===== config.mk =====
export PLATFORM = ihp-sg13g2
export DESIGN_NAME = conv2d_stream_engine
export DESIGN_NICKNAME = d
export VERILOG_FILES = /design/src/rtl/conv_pkg.sv /design/src/rtl/conv_mac.sv /design/src/rtl/conv2d_stream_engine.sv
export SDC_FILE = /design/constraint.sdc
export NUM_CORES = 1
export LEC_CHECK = 0
export ABC_AREA = 1
export BUFFER_PORTS_ARGS = -buffer_cell sg13g2_buf_2
export CORE_MARGIN = 30
export CORE_UTILIZATION = 62
export DETAILED_ROUTE_END_ITERATION = 16
export PLACE_DENSITY_LB_ADDON = 0.25
export SYNTH_ARGS = -nofsm -noshare
export SYNTH_HDL_FRONTEND = slang
export SYNTH_HIERARCHICAL = 1
export SYNTH_SLANG_ARGS = --single-unit

===== constraint.sdc =====
create_clock -name clk -period 5.9 [get_ports clk]
set_clock_uncertainty 0.1 [all_clocks]
set_input_delay 0.59 -clock clk [delete_from_list [all_inputs] [get_ports clk]]
set_output_delay 0.59 -clock clk [all_outputs]
set_load 0.02 [all_outputs]

===== src/rtl/conv_pkg.sv =====
// Shared types and constants for the streaming 2-D convolution engine.
package conv_pkg;

    typedef enum logic [2:0] {
        IDLE,
        LOAD_KERNEL,
        LOAD_IMAGE,
        COMPUTE,
        OUTPUT
    } state_t;

    // Value held in the kernel centre tap after reset; all other taps are 0.
    localparam int KER_RESET_TAP = 1;

    function automatic int acc_width(input int data_w, input int k_size);
        return 2 * data_w + $clog2(k_size * k_size);
    endfunction

endpackage


===== src/rtl/conv_mac.sv =====
// Signed multiply-accumulate with clear priority over enable; result is visible one cycle after the update.
module conv_mac #(
    parameter int DATA_W = 8,
    parameter int ACC_W  = 20
) (
    input  logic                     clk,
    input  logic                     reset,
    input  logic                     clear,
    input  logic                     en,
    input  logic signed [DATA_W-1:0] a,
    input  logic signed [DATA_W-1:0] b,
    output logic signed [ACC_W-1:0]  acc
);

    logic signed [2*DATA_W-1:0] prod;
    logic signed [ACC_W-1:0]    prod_ext;

    assign prod     = a * b;
    assign prod_ext = ACC_W'(prod);

    always_ff @(posedge clk or posedge reset) begin
        if (reset) begin
            acc <= '0;
        end else if (clear) begin
            acc <= '0;
        end else if (en) begin
            acc <= acc + prod_ext;
        end
    end

endmodule


===== src/rtl/conv2d_stream_engine.sv =====
// Strided valid 2-D convolution, one MAC per cycle; first result K*K+1 cycles after the last image beat,
// each result held until out_ready. Define CONV_RELU_EN to clamp negative results to zero.
module conv2d_stream_engine
    import conv_pkg::*;
#(
    parameter  int DATA_W   = 8,
    parameter  int IN_SIZE  = 5,
    parameter  int K_SIZE   = 3,
    parameter  int STRIDE   = 1,
    localparam int OUT_SIZE = (IN_SIZE - K_SIZE) / STRIDE + 1,
    localparam int ACC_W    = acc_width(DATA_W, K_SIZE)
) (
    input  logic                    clk,
    input  logic                    reset,
    input  logic                    in_valid,
    output logic                    in_ready,
    input  logic [DATA_W-1:0]       in_data,
    input  logic                    in_kernel,
    output logic                    out_valid,
    input  logic                    out_ready,
    output logic signed [ACC_W-1:0] out_data,
    output logic                    busy,
    output logic                    done
);

    localparam int NPIX   = IN_SIZE * IN_SIZE;
    localparam int NTAP   = K_SIZE * K_SIZE;
    localparam int IMG_AW = $clog2(NPIX);
    localparam int KER_AW = (NTAP > 1) ? $clog2(NTAP) : 1;
    localparam int CNT_W  = $clog2(NPIX + 1);
    localparam int KW     = $clog2(K_SIZE + 1);
    localparam int OW     = $clog2(OUT_SIZE + 1);
    localparam int CENTRE = (K_SIZE / 2) * K_SIZE + K_SIZE / 2;

    localparam logic [CNT_W-1:0] IMG_LAST = CNT_W'(NPIX - 1);
    localparam logic [CNT_W-1:0] KER_LAST = CNT_W'(NTAP - 1);
    localparam logic [KW-1:0]    K_LAST   = KW'(K_SIZE - 1);
    localparam logic [OW-1:0]    O_LAST   = OW'(OUT_SIZE - 1);

    state_t                   state;
    logic [CNT_W-1:0]         load_cnt;
    logic [KW-1:0]            ki;
    logic [KW-1:0]            kj;
    logic [OW-1:0]            orow;
    logic [OW-1:0]            ocol;
    logic                     acc_done;
    logic signed [DATA_W-1:0] img [NPIX];
    logic signed [DATA_W-1:0] ker [NTAP];

    logic                     in_fire;
    logic                     out_fire;
    logic                     img_we;
    logic                     ker_we;
    logic                     mac_en;
    logic [CNT_W-1:0]         wr_idx;
    logic [IMG_AW-1:0]        img_addr;
    logic [KER_AW-1:0]        ker_addr;
    logic signed [ACC_W-1:0]  acc;
    logic signed [ACC_W-1:0]  result;

    assign in_fire  = in_valid && in_ready;
    assign out_fire = out_valid && out_ready;
    // The first beat of any frame lands in element 0, whatever the counter holds.
    assign wr_idx   = (state == IDLE) ? '0 : load_cnt;
    assign img_we   = in_fire && ((state == IDLE && !in_kernel) || state == LOAD_IMAGE);
    assign ker_we   = in_fire && ((state == IDLE && in_kernel) || state == LOAD_KERNEL);
    assign mac_en   = (state == COMPUTE) && !acc_done;

    assign img_addr = IMG_AW'((int'(orow) * STRIDE + int'(ki)) * IN_SIZE + int'(ocol) * STRIDE + int'(kj));
    assign ker_addr = KER_AW'(int'(ki) * K_SIZE + int'(kj));

`ifdef CONV_RELU_EN
    assign result = acc[ACC_W-1] ? '0 : acc;
`else
    assign result = acc;
`endif

    conv_mac #(
        .DATA_W (DATA_W),
        .ACC_W  (ACC_W)
    ) u_mac (
        .clk   (clk),
        .reset (reset),
        .clear (out_fire),
        .en    (mac_en),
        .a     (img[img_addr]),
        .b     (ker[ker_addr]),
        .acc   (acc)
    );

    // Image buffer contents are meaningless until a full frame has been loaded, so it carries no reset.
    always_ff @(posedge clk) begin
        if (img_we) begin
            img[IMG_AW'(wr_idx)] <= in_data;
        end
    end

    always_ff @(posedge clk or posedge reset) begin
        if (reset) begin
            state     <= IDLE;
            load_cnt  <= '0;
            ki        <= '0;
            kj        <= '0;
            orow      <= '0;
            ocol      <= '0;
            acc_done  <= 1'b0;
            in_ready  <= 1'b1;
            out_valid <= 1'b0;
            out_data  <= '0;
            busy      <= 1'b0;
            done      <= 1'b0;
            for (int t = 0; t < NTAP; t++) begin
                ker[KER_AW'(t)] <= (t == CENTRE) ? DATA_W'(KER_RESET_TAP) : '0;
            end
        end else begin
            done <= 1'b0;
            if (ker_we) begin
                ker[KER_AW'(wr_idx)] <= in_data;
            end
            case (state)
                IDLE: begin
                    if (in_fire) begin
                        load_cnt <= CNT_W'(1);
                        if (!in_kernel) begin
                            state <= LOAD_IMAGE;
                            busy  <= 1'b1;
                        end else if (NTAP > 1) begin
                            state <= LOAD_KERNEL;
                            busy  <= 1'b1;
                        end
                    end
                end
                LOAD_KERNEL: begin
                    if (in_fire) begin
                        if (load_cnt == KER_LAST) begin
                            load_cnt <= '0;
                            state    <= IDLE;
                            busy     <= 1'b0;
                        end else begin
                            load_cnt <= load_cnt + 1'b1;
                        end
                    end
                end
                LOAD_IMAGE: begin
                    if (in_fire) begin
                        if (load_cnt == IMG_LAST) begin
                            load_cnt <= '0;
                            in_ready <= 1'b0;
                            state    <= COMPUTE;
                        end else begin
                            load_cnt <= load_cnt + 1'b1;
                        end
                    end
                end
                COMPUTE: begin
                    // After the final tap the accumulator needs one more cycle before it is registered out.
                    if (!acc_done) begin
                        if (kj == K_LAST) begin
                            kj <= '0;
                            if (ki == K_LAST) begin
                                ki       <= '0;
                                acc_done <= 1'b1;
                            end else begin
                                ki <= ki + 1'b1;
                            end
                        end else begin
                            kj <= kj + 1'b1;
                        end
                    end else begin
                        acc_done  <= 1'b0;
                        out_data  <= result;
                        out_valid <= 1'b1;
                        state     <= OUTPUT;
                    end
                end
                OUTPUT: begin
                    if (out_ready) begin
                        out_valid <= 1'b0;
                        if (ocol == O_LAST) begin
                            ocol <= '0;
                            if (orow == O_LAST) begin
                                orow     <= '0;
                                done     <= 1'b1;
                                busy     <= 1'b0;
                                in_ready <= 1'b1;
                                state    <= IDLE;
                            end else begin
                                orow  <= orow + 1'b1;
                                state <= COMPUTE;
                            end
                        end else begin
                            ocol  <= ocol + 1'b1;
                            state <= COMPUTE;
                        end
                    end
                end
                default: state <= IDLE;
            endcase
        end
    end

endmodule


===== ihp-sg13g2_excerpts/config.mk =====
# From ihp-sg13g2/config.mk (excerpt)
# The design's config.mk overrides what is set with ?=.
export DONT_USE_CELLS += \
sg13g2_lgcp_1 \
sg13g2_sighold \
sg13g2_slgcp_1 \
sg13g2_dfrbp_2
export MIN_ROUTING_LAYER    ?= Metal2
export MAX_ROUTING_LAYER    ?= Metal5

===== ihp-sg13g2_excerpts/tech.lef =====
# From ihp-sg13g2/lef/sg13g2_tech.lef (excerpt)
LAYER Metal1
  TYPE ROUTING ;
  DIRECTION HORIZONTAL ;
  PITCH 0.42 ;
  WIDTH 0.16 ;
END Metal1
LAYER Metal2
  TYPE ROUTING ;
  DIRECTION VERTICAL ;
  PITCH 0.48 ;
  WIDTH 0.20 ;
END Metal2
LAYER Metal3
  TYPE ROUTING ;
  DIRECTION HORIZONTAL ;
  PITCH 0.42 ;
  WIDTH 0.20 ;
END Metal3
LAYER Metal4
  TYPE ROUTING ;
  DIRECTION VERTICAL ;
  PITCH 0.48 ;
  WIDTH 0.20 ;
END Metal4
LAYER Metal5
  TYPE ROUTING ;
  DIRECTION HORIZONTAL ;
  PITCH 0.42 ;
  WIDTH 0.20 ;
END Metal5
# From ihp-sg13g2/lef/sg13g2_stdcell.lef (excerpt)
SITE CoreSite
  CLASS CORE ;
  SIZE 0.48 BY 3.78 ;
END CoreSite

===== ihp-sg13g2_excerpts/setRC.tcl =====
# From ihp-sg13g2/setRC.tcl (excerpt)
# kohm/um and pF/um, for estimates until the routed wires are extracted.
set_layer_rc -layer Metal2 -resistance 2.53519E-03 -capacitance 1.69121E-04
set_layer_rc -layer Metal3 -resistance 1.54329E-03 -capacitance 1.82832E-04
set_layer_rc -layer Metal4 -resistance 6.31424E-04 -capacitance 1.66454E-04
set_layer_rc -layer Metal5 -resistance 6.84051E-04 -capacitance 8.57431E-05
set_wire_rc -signal -resistance 2.07259E-03 -capacitance 1.73072E-04
set_wire_rc -clock -resistance 2.48603E-03 -capacitance 1.44812E-04

===== ihp-sg13g2_excerpts/cells.lib =====
/* Excerpt of the cell library that the flow read, with its values unchanged. It holds, for a
   selection of cell families, the type with the most instances after synthesis of run 1. It also
   covers part of the worst setup path after synthesis of run 1. Delay tables are given for some
   arcs of that path. Everything else is left out. */
/* ihp-sg13g2/lib/sg13g2_stdcell_typ_1p20V_25C.lib */
library (sg13g2_stdcell_typ_1p20V_25C) {
  delay_model : table_lookup;
  capacitive_load_unit (1,pf);
  leakage_power_unit : "1pW";
  time_unit : "1ns";
  voltage_unit : "1V";
  nom_temperature : 25;
  nom_voltage : 1.2;
  operating_conditions (sg13g2_stdcell_typ_1p20V_25C) {
    process : 1;
    temperature : 25;
    voltage : 1.2;
  }
  lu_table_template (TIMING_DELAY_7x7ds1) {
    variable_1 : input_net_transition;
    variable_2 : total_output_net_capacitance;
  }
  cell (sg13g2_buf_2) {
    area : 9.072;
    pin (X) {
      direction : "output";
      function : "A";
      max_capacitance : 0.6;
      timing () {
        related_pin : "A";
        timing_sense : positive_unate;
        timing_type : combinational;
        cell_fall (TIMING_DELAY_7x7ds1) {
          index_1 ("0.0186, 0.0966, 0.174, 0.3294, 0.6408, 1.263, 2.5074");
          index_2 ("0.001, 0.0468, 0.078, 0.1296, 0.216, 0.36, 0.6");
          values ( \
            "0.0610477, 0.122568, 0.157706, 0.215185, 0.311077, 0.470558, 0.736255", \
            "0.0973287, 0.160149, 0.195372, 0.252816, 0.348678, 0.508213, 0.773823", \
            "0.121182, 0.185907, 0.221283, 0.278717, 0.374545, 0.533945, 0.799671", \
            "0.154834, 0.224317, 0.259635, 0.317004, 0.4127, 0.572011, 0.837483", \
            "0.200369, 0.278554, 0.314848, 0.371552, 0.466412, 0.625818, 0.890958", \
            "0.25536, 0.348347, 0.386094, 0.442896, 0.537948, 0.696205, 0.961124", \
            "0.323575, 0.436744, 0.478766, 0.539276, 0.635419, 0.794093, 1.05872" \
          );
        }
      }
    }
    pin (A) {
      direction : "input";
      capacitance : 0.00261926;
    }
  }
  cell (sg13g2_dfrbpq_1) {
    area : 48.9888;
    cell_leakage_power : 510.516;
    pin (Q) {
      direction : "output";
      function : "IQ";
      max_capacitance : 0.3;
      timing () {
        related_pin : "CLK";
        timing_sense : non_unate;
        timing_type : rising_edge;
        cell_rise (TIMING_DELAY_7x7ds1) {
          index_1 ("0.0186, 0.0966, 0.174, 0.3294, 0.6408, 1.263, 2.5074");
          index_2 ("0.001, 0.0234, 0.039, 0.0648, 0.108, 0.18, 0.3");
          values ( \
            "0.156312, 0.221556, 0.264872, 0.336742, 0.456284, 0.655461, 0.98727", \
            "0.193883, 0.259702, 0.303134, 0.374646, 0.494267, 0.693571, 1.02603", \
            "0.219552, 0.28525, 0.328671, 0.400172, 0.519756, 0.718981, 1.05283", \
            "0.258003, 0.323679, 0.367198, 0.438686, 0.558207, 0.75734, 1.0894", \
            "0.313349, 0.378983, 0.422406, 0.494019, 0.613563, 0.812697, 1.14462", \
            "0.389671, 0.455303, 0.498808, 0.570266, 0.689911, 0.889149, 1.22102", \
            "0.492522, 0.55849, 0.601935, 0.673454, 0.793027, 0.992345, 1.32417" \
          );
        }
      }
    }
    pin (CLK) {
      direction : "input";
      capacitance : 0.00276968;
    }
    pin (D) {
      direction : "input";
      capacitance : 0.00141962;
    }
    pin (RESET_B) {
      direction : "input";
      capacitance : 0.00508666;
    }
    ff (IQ,IQN) {
      clear : "RESET_B'";
      clocked_on : "CLK";
      next_state : "D";
    }
  }
  cell (sg13g2_nand2_1) {
    area : 7.2576;
    cell_leakage_power : 81.2456;
    pin (Y) {
      direction : "output";
      function : "!(A*B)";
      max_capacitance : 0.3;
    }
    pin (A) {
      direction : "input";
      capacitance : 0.00288593;
    }
    pin (B) {
      direction : "input";
      capacitance : 0.00297812;
    }
  }
  cell (sg13g2_nand3_1) {
    area : 9.072;
    pin (Y) {
      direction : "output";
      function : "!(A*B*C)";
      max_capacitance : 0.3;
      timing () {
        related_pin : "A";
        timing_sense : negative_unate;
        timing_type : combinational;
        cell_fall (TIMING_DELAY_7x7ds1) {
          index_1 ("0.0186, 0.0966, 0.174, 0.3294, 0.6408, 1.263, 2.5074");
          index_2 ("0.001, 0.0234, 0.039, 0.0648, 0.108, 0.18, 0.3");
          values ( \
            "0.0439296, 0.180243, 0.273306, 0.426913, 0.684112, 1.11264, 1.82685", \
            "0.0694206, 0.217081, 0.310674, 0.464647, 0.722055, 1.15111, 1.86538", \
            "0.0856332, 0.252329, 0.347774, 0.502035, 0.759518, 1.18809, 1.90242", \
            "0.108146, 0.311207, 0.416124, 0.575859, 0.834069, 1.2623, 1.97746", \
            "0.140848, 0.401689, 0.527262, 0.708536, 0.98259, 1.41476, 2.12781", \
            "0.187646, 0.531913, 0.692326, 0.915855, 1.23504, 1.70455, 2.43509", \
            "0.254861, 0.712685, 0.926169, 1.21319, 1.61689, 2.17871, 2.99382" \
          );
        }
      }
    }
    pin (A) {
      direction : "input";
      capacitance : 0.00287977;
    }
    pin (B) {
      direction : "input";
      capacitance : 0.00300949;
    }
    pin (C) {
      direction : "input";
      capacitance : 0.00297917;
    }
  }
  cell (sg13g2_o21ai_1) {
    area : 9.072;
    cell_leakage_power : 126.64;
    pin (Y) {
      direction : "output";
      function : "!((A1+A2)*B1)";
      max_capacitance : 0.3;
    }
    pin (A1) {
      direction : "input";
      capacitance : 0.00337155;
    }
    pin (A2) {
      direction : "input";
      capacitance : 0.0033406;
    }
    pin (B1) {
      direction : "input";
      capacitance : 0.00320963;
    }
  }
}

-- Word level (Yosys, flattened, before mapping)
Memory sizes are Yosys's and may differ from the RTL's.
Index checks and enable logic that the tools add are counted.
- magnitude comparators: 3
- $add $sub $neg: 10
- bitwise logic cells: 4
- reduce and logical (&&, ||, !) cells: 29
- multiplexer cells: 55
- multiply operators: 3
- equality and inequality tests: 19
- operators by type and width (kind ; count):
    $bwmux W72 ; 1
    $mux W20 ; 2
    $bmux W8 S4 ; 1
    $demux W8 S4 ; 1
    $mux W5 ; 6
    $mux W3 ; 8
    $mux W8 ; 3
    $mux W1 ; 22
    $add A20 B16 Y20 ; 1
    $mul A8 B8 Y16 ; 1
    $pmux W3 S5 ; 1
    $pmux W5 S3 ; 1
    $ne A2 B2 Y1 const B ; 7
    $reduce_and A7 Y1 ; 2
    $mux W2 ; 6
    $add A5 B2 Y5 ; 2
    $ge A5 B5 Y1 const B ; 2
    $not A4 Y5 ; 2
    $reduce_and A3 Y1 ; 3
    $add A2 B1 Y2 const B ; 4
    $eq A2 B2 Y1 const B ; 4
    $logic_and A1 B1 Y1 ; 8
    $reduce_and A2 Y1 ; 4
    $eq A3 B2 Y1 const B ; 2
    other kinds (21) ; 29
- logic and storage cells: 146
- bits of input ports: 13
- flip-flop bits (word level): 133
- memories kept: 1
- bits in writable memories: 200
- memories (name ; depth ; width ; rd ports ; clocked after memory_dff ; write ports ; RTL line ; RTL):
    img ; 25 ; 8 ; 1 ; 0 ; 1 ; conv2d_stream_engine.sv:47 ; logic signed [DATA_W-1:0] img [NPIX];

-- Logic depth before layout (Yosys ltp)
Gate-level depths: netlist of run 1.
- depth in word-level cells: 10
- depth in mapped cells: 57

-- By module
Netlist of run 1, hierarchy kept.
- modules (own cells, without submodules) (module ; instances ; cells each ; area each (µm²)):
    conv2d_stream_engine ; 1 ; 1842 ; 28251.9
    conv_mac ; 1 ; 795 ; 8465.8

-- Worst setup path after synthesis of run 1
Ideal clock, no wire load.
- path kind: reg2reg
- start: reg orow[0]
- end: reg u_mac.acc[18]
- setup slack: 1.771 ns
- cell stages (with the launch flop): 43
- arrival: 3.911 ns
- path through: dfrbpq_1 -> buf_8 -> xnor2_1 -> xnor2_1 -> nand2_2 -> buf_2 -> nand2_1 -> buf_4 -> buf_2 -> mux2_1 -> o21ai_1 -> nand2_1 -> nand2_1 -> nand2_1 -> nand2_1 -> nand2_1 -> buf_16 -> nor2_2 -> [... 7 more ...] -> xnor2_1 -> xnor2_1 -> nor2_2 -> inv_2 -> nand2_2 -> o21ai_1 -> nand3_1 -> nand2_2 -> nand3_1 -> nand2_2 -> nand3_1 -> nand2_2 -> nand3_1 -> nand2_2 -> nand2_2 -> nand2_2 -> nand3_1 -> nand2_1
- longest elaborated chain between the ends: 9
- ends and longest elaborated chain (element ; RTL line ; RTL):
    start, declared ; conv2d_stream_engine.sv:44 ; logic [OW-1:0] orow;
    start signal, assigned ; conv2d_stream_engine.sv:188 ; orow <= orow + 1'b1;
    $add A2 B2 Y3 ; conv2d_stream_engine.sv:69 ; assign img_addr = IMG_AW'((int'(orow) * STRIDE + int'(ki)) * IN_SIZE + int'(ocol) * STRIDE + int'(kj));
    $mul A3 B3 Y5 ; conv2d_stream_engine.sv:69 ;
    $add A5 B2 Y5 (2 in series) ; conv2d_stream_engine.sv:69 ;
    $mem_v2 Z25 W8 ; n/a ;
    $mul A8 B8 Y16 ; conv_mac.sv:18 ; assign prod = a * b;
    $add A20 B16 Y20 ; conv_mac.sv:27 ; acc <= acc + prod_ext;
    $mux W20 ; conv_mac.sv:26 ; end else if (en) begin
    $mux W20 ; conv_mac.sv:24 ; end else if (clear) begin
    end signal, assigned ; conv_mac.sv:27 ;
    end, declared ; conv_mac.sv:12 ; output logic signed [ACC_W-1:0] acc
Every way passes these cells. The select of a mux whose other input is x is not followed.
A chain may end at the register's enable or synchronous reset.

-- Worst setup path in the final report of run 1
- start: reg ki[0]
- end: reg u_mac.acc[18]
- longest elaborated chain between the ends: 10
- ends and longest elaborated chain (element ; RTL line ; RTL):
    start, declared ; conv2d_stream_engine.sv:42 ; logic [KW-1:0] ki;
    start signal, assigned ; conv2d_stream_engine.sv:164 ; ki <= ki + 1'b1;
    branches (longest 6 deep; another with $mem_v2 Z25 W8) ; n/a ;
    $mul A8 B8 Y16 * ; conv_mac.sv:18 ;
    $add A20 B16 Y20 * ; conv_mac.sv:27 ;
    $mux W20 * ; conv_mac.sv:26 ;
    $mux W20 * ; conv_mac.sv:24 ;
Mark *: on every way between the ends. The select of a mux whose other input is x is not followed.

-- Cells and area after synthesis of run 1, for the excerpt's cell types
- cells by type (cell ; count ; total area (µm²)):
    nand2_1 ; 658 ; 4775.5
    o21ai_1 ; 446 ; 4046.1
    dfrbpq_1 ; 333 ; 16313.3
    nand3_1 ; 156 ; 1415.2
    buf_2 ; 46 ; 417.3
    types not in the excerpt (29) ; 998 ; 9750.2
    total ; 2637 ; 36717.7

-- Slew, load and delay along the worst setup path after synthesis of run 1
Ideal clock, no wire load.
- path kind: reg2reg
- clock arrival at the launching flip-flop: 0.0000 ns
- arcs (cell ; pins ; transitions ; slew at the input (ns) ; fanout ; output load (pF) ; cell delay (ns)):
    dfrbpq_1 ; CLK -> Q ; rise -> rise ; 0.0000 ; 1 ; 0.0087 ; 0.1698
    buf_8 ; A -> X ; rise -> rise ; 0.0467 ; 6 ; 0.0234 ; 0.0783
    xnor2_1 ; A -> Y ; rise -> rise ; 0.0264 ; 3 ; 0.0132 ; 0.1294
    xnor2_1 ; B -> Y ; rise -> rise ; 0.1385 ; 3 ; 0.0122 ; 0.1600
    nand2_2 ; A -> Y ; rise -> fall ; 0.1435 ; 3 ; 0.0085 ; 0.0781
    buf_2 ; A -> X ; fall -> fall ; 0.0584 ; 10 ; 0.0285 ; 0.1168
    nand2_1 ; A -> Y ; fall -> rise ; 0.0562 ; 2 ; 0.0065 ; 0.0512
    buf_4 ; A -> X ; rise -> rise ; 0.0543 ; 10 ; 0.0327 ; 0.1160
    buf_2 ; A -> X ; rise -> rise ; 0.0503 ; 10 ; 0.0405 ; 0.1321
    mux2_1 ; S -> X ; rise -> fall ; 0.0921 ; 1 ; 0.0032 ; 0.1764
    o21ai_1 ; A2 -> Y ; fall -> rise ; 0.0358 ; 1 ; 0.0029 ; 0.0787
    nand2_1 ; A -> Y ; rise -> fall ; 0.0690 ; 1 ; 0.0029 ; 0.0537
    [... 19 more ...] ; n/a ; n/a ; n/a ; n/a ; n/a ; n/a
    nand3_1 ; A -> Y ; rise -> fall ; 0.0996 ; 2 ; 0.0084 ; 0.1188
    nand2_2 ; A -> Y ; fall -> rise ; 0.1032 ; 2 ; 0.0059 ; 0.0496
    nand3_1 ; A -> Y ; rise -> fall ; 0.0387 ; 2 ; 0.0084 ; 0.0963
    nand2_2 ; A -> Y ; fall -> rise ; 0.0949 ; 2 ; 0.0059 ; 0.0482
    nand3_1 ; A -> Y ; rise -> fall ; 0.0374 ; 2 ; 0.0084 ; 0.0958
    nand2_2 ; A -> Y ; fall -> rise ; 0.0950 ; 2 ; 0.0059 ; 0.0482
    nand3_1 ; A -> Y ; rise -> fall ; 0.0374 ; 2 ; 0.0084 ; 0.0958
    nand2_2 ; A -> Y ; fall -> rise ; 0.0956 ; 2 ; 0.0086 ; 0.0537
    nand2_2 ; A -> Y ; rise -> fall ; 0.0424 ; 1 ; 0.0055 ; 0.0446
    nand2_2 ; A -> Y ; fall -> rise ; 0.0340 ; 1 ; 0.0029 ; 0.0271
    nand3_1 ; A -> Y ; rise -> fall ; 0.0235 ; 1 ; 0.0028 ; 0.0568
    nand2_1 ; A -> Y ; fall -> rise ; 0.0522 ; 1 ; 0.0014 ; 0.0331
- arrival: 3.9114 ns
- data required time: 5.6824 ns
- setup slack: 1.7710 ns

==> flow_metrics.tcl, run 1 <==
set metrics [dict create \
    yosysSeqAreaShare_pct 44.4 \
    critPathArrivalTime_ns 5.44 \
    maxCapViolations 0 \
    cpMostUsedCell "nand3_1" \
    via_per_inst 6.08 \
    end_kind "register" \
    outcome "complete, no violations" \
    cts_buffer_depth 3 \
    syn_area_per_cell_um2 13.9 \
    crit_buf_inv 5 \
    vias 18200 \
    htreeDepth 3 \
    cts_tree "done" \
    slowest_stage "dfrbpq_1" \
    maxSlewViolCount 0 \
    final_common_cell "nand2_1" \
    ant_nets 0 \
    die_w_um 303 \
    utilization_pct 69.7 \
    fmax_ghz 0.188 \
    ys_types 34 \
    drc 0 \
    rows 64 \
    drive_gt1_share_pct 4.77 \
    seq_area_um2 16300 \
    ys_warn_count 5 \
    final_cell_mix "nand2_1, o21ai_1, dfrbpq_1" \
    slowest_delay_ns 0.29 \
    cts_root_buffer "buf_8" \
    taps 0 \
    grt_use_total_pct 9.70 \
    antenna_cells 0 \
    criticalPathCategory "register to register" \
    die_area_um2 92000 \
    layout_min_cycle_time_ns 5.33 \
    drv_fanout 0 \
    synth_area_um2 36700 \
    portBuffers 36 \
    syn_to_final_growth_pct 11.6 \
    startpoint "ki[0]" \
    post-route-period-util_pct 90.3 \
    worstPathRequired_ns 6.01 \
    cts_setup_buffers 0 \
    place.gp.congestion 0.499 \
    die_h_um 303 \
    hp-class "register to register" \
    r2r_start "ki[0]" \
    pin_count 37 \
    grt.overflow.total 0 \
    start_util_pct 62.5 \
    num-fill-cells 2882 \
    hp-start "img[4][3]" \
    multi_input_area_um2 17800 \
    crit_fanout 8 \
    cts_sinks 333 \
    path_clk_slew_ns 0.03 \
    grt_pass1_vias 17400 \
    syn_inst 2637 \
    antenna_found_initial 0 \
    grt_max_degree 9 \
    routed_wl_um 70300 \
    critPathTopFamily "simple AND/OR/NAND/NOR gates" \
    cts_made_buffers 51 \
    cts_resized 0 \
    wl_per_cell_um 23.5 \
    grt_first_pass_wirelength_um 111000 \
    nets 3005 \
    clock_latency_ns 0.32 \
    startpoint_type "register" \
    setup_viol 0 \
    finalHoldViolCount 0 \
    rsz0062_at_grt "no" \
    first_iter_violations 1227 \
    dr.pass1.iters 4 \
    yosys_register_bits 333 \
    relSlewSlack_pct 77.8 \
    holdBufCountCts 0 \
    worstMarginPinSlew_ns 0.556 \
    core_area_um2 58800 \
    hpwl_um 54600 \
    timing.setup.tns_ns 0 \
]
==> cell usage after synthesis, drive strengths merged <==
cell	number	share of area [%]
xnor2	110	4.3
inv	194	2.9
nand2b	81	2.0
nor2b	47	1.2
nand3	156	3.9
buf	159	4.3
dfrbpq	333	44
nor4	4	0.12
nand2	687	14
nor3	21	0.52
xor2	61	2.4
and3	1	0.035
and2	21	0.52
a21oi	114	2.8
a21o	13	0.45
o21ai	446	11
nand3b	11	0.38
a22oi	9	0.27
mux2	36	1.8
tiehi	1	0.020
a221oi	4	0.16
or2	1	0.025
nor2	126	2.5
nand4	1	0.030
==> worst reg2reg max path, delay by kind of cell (launching register included) <==
family                    cells  stage delay [ns]
and+or+nand+nor              29             2.80
buffers and inverters         5             0.70
DFF                           1             0.29
AOI/OAI and AO/OA             5             0.54
xor gates and xnor gates      4             0.75
==> area by class of cell <==
cell class                 count  area share (%)
tie                          208            3.68
sequential                   333            39.8
inverter                     194            2.63
timing repair buffer         254            4.68
clock buffer                  58            5.89
multi-input combinational   1950            43.3
==> routing by layer <==
metal / wire length [um] / GRT usage (%) / vias up / share of wire [%]
Metal3: 28700 / 14.1 / 687 / 41
Metal1: - / - / 9313 / -
Metal2: 37200 / 25.4 / 8214 / 53
Metal5: 20 / 0 / - / 0.028
Metal4: 4400 / 0.469 / 4 / 6.3
==> stage by stage <==
step           setup WS (ns)  cells  instance area [um2]  hold slack, ns
3_5_place_dp           0.790   2939                38600           0.178
6_report               0.574   2997                41000           0.184
3_3_place_gp           0.964   2939                38600           0.176
4_1_cts                0.751   2997                41000           0.187
5_1_grt               0.0952   2997                41000           0.199
2_1_floorplan           1.77   2844                38200           0.166
==> worst paths after layout <==
path | slack [ns] | cells past startpoint | endpoint
setup / recovery | 0.57 | 43 | u_mac/acc[18]
min in group asynchronous | 0.51 | 2 | u_mac/acc[17]
hold reg to reg | 0.18 | 2 | img[4][3]
max in group asynchronous | 4.30 | 5 | ker[10]
hold / removal | 0.18 | 2 | img[4][3]
setup reg to reg | 0.57 | 43 | u_mac/acc[18]
==> flip-flops by register name, indices dropped and copies added, names as in the netlist <==
name,cells
out_valid,1
ker,72
out_data,20
acc_done,1
busy,1
in_ready,1
ki,2
kj,2
load_cnt,5
u_mac/acc,20
done,1
orow,2
state,3
img,200
ocol,2
==> logic make-up after synthesis <==
logic type,synth area share (%)
AND/OR/NAND/NOR,25.1
AO/OA/AOI/OAI,14.7
buffers and inverters,7.20
flip-flops,44.4
XOR/XNOR,6.76
multiplexers,1.78
other,0.0198
Power of run 1 is not shown: default switching activity piles up to over one toggle a cycle in this logic, so the estimate is an artifact.
==> run 2, diff against run 1 <==
Clock period 5.9 ns to 5.55 ns, I/O delays scaled along.
==> run 2 against run 1 <==
Non-clock buffer count is 17 higher. Flip-flop and latch count unchanged. Routed wire length grew 0.30%. Critical path depth rose by 3. Die area unchanged. Register-to-register slack worse by 0.19 ns. Count of clock-buffer cells in the layout unchanged. Critical endpoint unchanged. Largest cell class unchanged.
==> flow_metrics.tcl, run 2 (same netlist as run 1, synthesis figures left out) <==
set metrics [dict create \
    outcome "complete, no violations" \
    r2r_start "ki[0]" \
    crit_fanout 8 \
    syn_to_final_growth_pct 12.2 \
    utilization_pct 70.1 \
    grt_first_pass_wirelength_um 111000 \
    metal4WireLength_um 3950 \
    cts_made_buffers 51 \
    grt_max_degree 9 \
    post-route-period-util_pct 93.1 \
    wl_metal3_um 29200 \
    startpoint "ki[0]" \
    drive_gt1_share_pct 5.44 \
    wl_per_cell_um 23.4 \
    drv_fanout 0 \
    drc 0 \
    cts_buffer_depth 3 \
    worstMarginPinSlew_ns 0.557 \
    worstPathRequired_ns 5.66 \
    place_inst 2935 \
    largest_reg_flops 200 \
    rows 64 \
    top_register "img" \
    die_w_um 303 \
    setup_viol 0 \
    r2r_slack_ns 0.38 \
    finalInstanceArea_um2 41200 \
    holdBufCountCts 0 \
    reg_top3 "img x200, ker x72" \
    layout_min_cycle_time_ns 5.17 \
    taps 0 \
    htreeDepth 3 \
    antenna_cells 0 \
    cts_tree "done" \
    final_cell_mix "nand2_1, o21ai_1, dfrbpq_1" \
    startpoint_type "register" \
    cts_root_buffer "buf_8" \
    die_area_um2 92000 \
    finalHoldViolCount 0 \
    multi_input_area_um2 17800 \
    nets 3022 \
    placed_cell_area_um2 38500 \
    grt_use_total_pct 9.77 \
    portBuffers 36 \
    path_clk_slew_ns 0.03 \
    start_util_pct 62.5 \
    end_kind "register" \
    grt_pass1_vias 17500 \
    routed_wl_um 70500 \
    die_h_um 303 \
    fmax_ghz 0.193 \
    antenna_found_initial 0 \
    place.gp.congestion 0.504 \
    hpwl_um 54700 \
    slowest_stage "dfrbpq_1" \
    dr.pass1.iters 5 \
    pin_count 37 \
    seq_area_um2 16300 \
    critPathArrivalTime_ns 5.27 \
    cpMostUsedCell "nand3_1" \
    via_per_inst 6.07 \
    wl_metal2_um 37200 \
    maxCapViolations 0 \
    vias 18300 \
    grt.overflow.total 0 \
    clock_latency_ns 0.33 \
    crit_path_end "u_mac/acc[18]" \
    timing.setup.tns_ns 0 \
    reg2reg_to "u_mac/acc[18]" \
    num-fill-cells 2811 \
    final_cells 3014 \
    ant_nets 0 \
    slowest_delay_ns 0.28 \
    core_area_um2 58800 \
    final_common_cell "nand2_1" \
    relSlewSlack_pct 77.8 \
    first_iter_violations 1141 \
    hp-class "register to register" \
    r2r_cells 46 \
    maxSlewViolCount 0 \
    criticalPathCategory "register to register" \
    cts_sinks 333 \
]
[run 2: cell types whose count changed in the layout (fill, tap and decap cells not counted)]
cell	delta
buf_2	+13
nand2_1	-6
nand2_2	+6
buf_1	+3
buf_8	+2
a21oi_1	-1
a21oi_2	+1
buf_4	-1
[run 2: worst min-delay path by stage]
stage,from,endpoint,cells after the start
3_3_place_gp,img[23][2],img[23][2],2
2_1_floorplan,img[23][6],img[23][6],2
5_1_grt,img[0][3],img[0][3],2
3_5_place_dp,img[0][3],img[0][3],2
6_report,img[0][3],img[0][3],2
4_1_cts,ker[68],ker[68],2
[run 2: through the flow]
| step | worst slack [ns] | hold WS [ns] |
|---|---|---|
| after floorplan | 1.42 | 0.166 |
| after global placement | 0.427 | 0.176 |
| after detailed placement | 0.234 | 0.179 |
| after CTS | 0.176 | 0.187 |
| after global routing | -0.0156 | 0.202 |
| final | 0.382 | 0.184 |
[run 2: repair_timing]
| item | 4_1_cts | 5_1_grt |
|---|---|---|
| hold endpoints to repair | 0 | 0 |
| resized for setup | 0 | 13 |
| endpoints found under the setup margin | 0 | 7 |
| setup buffers | 0 | 21 |
[run 2: routing by layer]
metal	vias up	part of all wire, %	GRT usage (%)
Metal1	9337	-	-
Metal2	8347	53	25.2
Metal3	603	41	14.5
Metal4	8	5.6	0.460
Metal5	-	0.19	0.0516
[run 2: worst max-delay path, delay by kind of cell (launching register included)]
kind / cells / cell delay [ns]
flops: 1 / 0.28
compound gates: 3 / 0.33
simple gates: 31 / 2.60
buf+inv: 7 / 0.92
xor+xnor: 5 / 0.83
[run 2: area by class of cell]
cell class | count | area share, %
clock buffers | 58 | 5.86
inverters | 194 | 2.61
multi-input cells | 1950 | 43.2
flip-flops and latches | 333 | 39.6
tie cells | 208 | 3.67
repair buffers | 271 | 5.08
Power of run 2 is left out for the same reason.
==> run 3, diff against run 2 <==
Settings changed: ABC_AREA 1 to default.
==> run 3 against run 2 <==
Fmax is 1.0% lower. Global-route usage up 0.81 points. First-iteration DRC count increased by 2.9%. Die area rose by 8.6%. Utilization is 1.5 points lower. Via count increased by 0.42%. Register-to-register slack lost 0.05 ns. Cell count shrank 11%. Critical endpoint is now u_mac/acc[19]. Highest routed layer unchanged.
==> flow_metrics.tcl, run 3 <==
set metrics [dict create \
    outcome "complete, no violations" \
    finalInstanceArea_um2 44500 \
    syn_to_final_growth_pct 9.34 \
    via_per_inst 6.88 \
    yosys_register_bits 333 \
    slowest_stage "nand4_1" \
    synth_xor_area_share_pct 6.39 \
    wl_per_cell_um 30.7 \
    worstPathRequired_ns 5.67 \
    cts_made_buffers 51 \
    syn_inst 2360 \
    clock_latency_ns 0.34 \
    ys.flop_type "dfrbpq_1" \
    drc 0 \
    cts_root_buffer "buf_8" \
    maxCapViolations 0 \
    yosysSeqAreaShare_pct 40.1 \
    synth_comb_area_leader "multiplexers" \
    grt_pass1_vias 18000 \
    muxShareOfSynthArea_pct 20.1 \
    reg_top3 "img x200, ker x72" \
    largest_reg_flops 200 \
    synth_most_common_cell "dfrbpq_1" \
    criticalPathCategory "register to register" \
    end_kind "register" \
    worstMarginPinSlew_ns 0.776 \
    grt_first_pass_wirelength_um 126000 \
    start_util_pct 62.8 \
    layout_min_cycle_time_ns 5.22 \
    die_h_um 316 \
    final_cell_mix "dfrbpq_1, mux2_1, buf_1" \
    dr.pass1.iters 4 \
    first_iter_violations 1174 \
    slowest_delay_ns 0.27 \
    top_register "img" \
    synth-simple-area-share_pct 15.3 \
    hpwl_um 62800 \
    hp-class "register to register" \
    ys_types 39 \
    final_common_cell "dfrbpq_1" \
    portBuffers 36 \
    placed_cell_area_um2 41800 \
    relSlewSlack_pct 69.1 \
    syn_area_per_cell_um2 17.2 \
    die_w_um 316 \
    startpoint_type "register" \
    cpMostUsedCell "buf_2" \
    antenna_cells 0 \
    drive_gt1_share_pct 5.66 \
    ant_nets 0 \
    vias 18400 \
    setup_viol 0 \
    ys_warn_count 5 \
    ys_top_cells_by_count "dfrbpq_1, mux2_1, buf_1, nand2_1, o21ai_1" \
    critPathArrivalTime_ns 5.34 \
    drv_fanout 0 \
    taps 0 \
    utilization_pct 68.6 \
    grt_use_total_pct 10.6 \
    crit_fanout 8 \
    place.gp.congestion 0.474 \
    pin_count 37 \
    fmax_ghz 0.191 \
    cts_sinks 333 \
    htreeDepth 3 \
    antenna_found_initial 0 \
    routed_wl_um 81900 \
    synth_area_um2 40700 \
    synth.top_cell.area_share_pct 40.1 \
    synth_top_cell_by_area "dfrbpq_1" \
    grt.overflow.total 0 \
    die_area_um2 99900 \
    nets 2678 \
    grt_max_degree 9 \
    maxSlewViolCount 0 \
    core_area_um2 64800 \
    post-route-period-util_pct 94.1 \
    cts_tree "done" \
    rows 67 \
    path_clk_slew_ns 0.03 \
    synth_area_leaders "dfrbpq_1, mux2_1, mux4_1, xnor2_1, o21ai_1" \
    synth-compound-area-share_pct 11.0 \
    finalHoldViolCount 0 \
    cts_buffer_depth 3 \
]
run 3: cell count changes after synthesis, sizes merged, moves of 29 or more:
cell and change:
and2 +30, xnor2 +29, mux4 +64, a22oi +57, o21ai -285, buf +89
inv -128, mux2 +279, nor3 +50, nand2 -515, or2 +42, a21oi +37
nand3 -94, nand2b -48
run 3: layout make-up:
class                      instances  area [um2]
multi-input combinational       1712       21500
fill                            2976       20300
sequential                       333       16300
clock buffer                      58        2410
timing repair buffer             293        2400
tie                              208        1510
inverter                          66         359
run 3: cells by family (layout without fill, tap and decap cells):
logic type,Yosys count,in the layout
AO/OA/AOI/OAI,447,447
XOR/XNOR,179,179
buffers and inverters,314,417
flip-flops,333,333
multiplexers,379,379
other,1,208
AND/OR/NAND/NOR,707,707
run 3: final timing paths:
check                           slack, ns       endpoint  cells past startpoint    start
worst max register to register       0.33  u_mac/acc[19]                     32    ki[1]
worst min register to register       0.18        ker[32]                      2  ker[32]
min in group asynchronous            0.52        ker[31]                      2    reset
max in group asynchronous            3.64        ker[66]                      7    reset
worst min-delay path                 0.18        ker[32]                      2  ker[32]
worst max-delay path                 0.33  u_mac/acc[19]                     32    ki[1]
run 3: through the flow:
stage                     std cells  worst slack (ns)  setup TNS [ns]  hold slack (ns)
after global placement         2587             0.166               0            0.175
after CTS                      2651            0.0194               0            0.185
after floorplan                2567              1.09               0            0.163
final                          2670             0.327               0            0.184
after global routing           2670           -0.0503         -0.0503            0.195
after detailed placement       2587           -0.0169         -0.0169            0.177
run 3: what timing repair did:
| action | in CTS | in global routing |
|---|---|---|
| pin swaps | 3 | 12 |
| resized for setup | 0 | 7 |
| hold buffers | 0 | 0 |
| setup buffers | 6 | 19 |
| endpoints found under the setup margin | 1 | 8 |
run 3: metal layers:
| layer | up-vias | share of wire, % | wire [um] | GRT usage (%) |
|---|---|---|---|---|
| Metal1 | 9030 | - | - | - |
| Metal2 | 8670 | 52 | 42500 | 26.6 |
| Metal3 | 661 | 43 | 35000 | 16.2 |
| Metal4 | 10 | 5.2 | 4290 | 0.632 |
| Metal5 | - | 0.13 | 106 | 0 |
run 3: worst max-delay path, delay by kind of cell (launching register included):
family | cells | cell delay [ns]
xor gates and xnor gates | 3 | 0.43
DFF | 1 | 0.24
muxes | 2 | 0.33
buffers and inverters | 9 | 1.14
AOI/OAI and AO/OA | 9 | 1.21
and+or+nand+nor | 9 | 1.67
Power of run 3 is left out for the same reason.
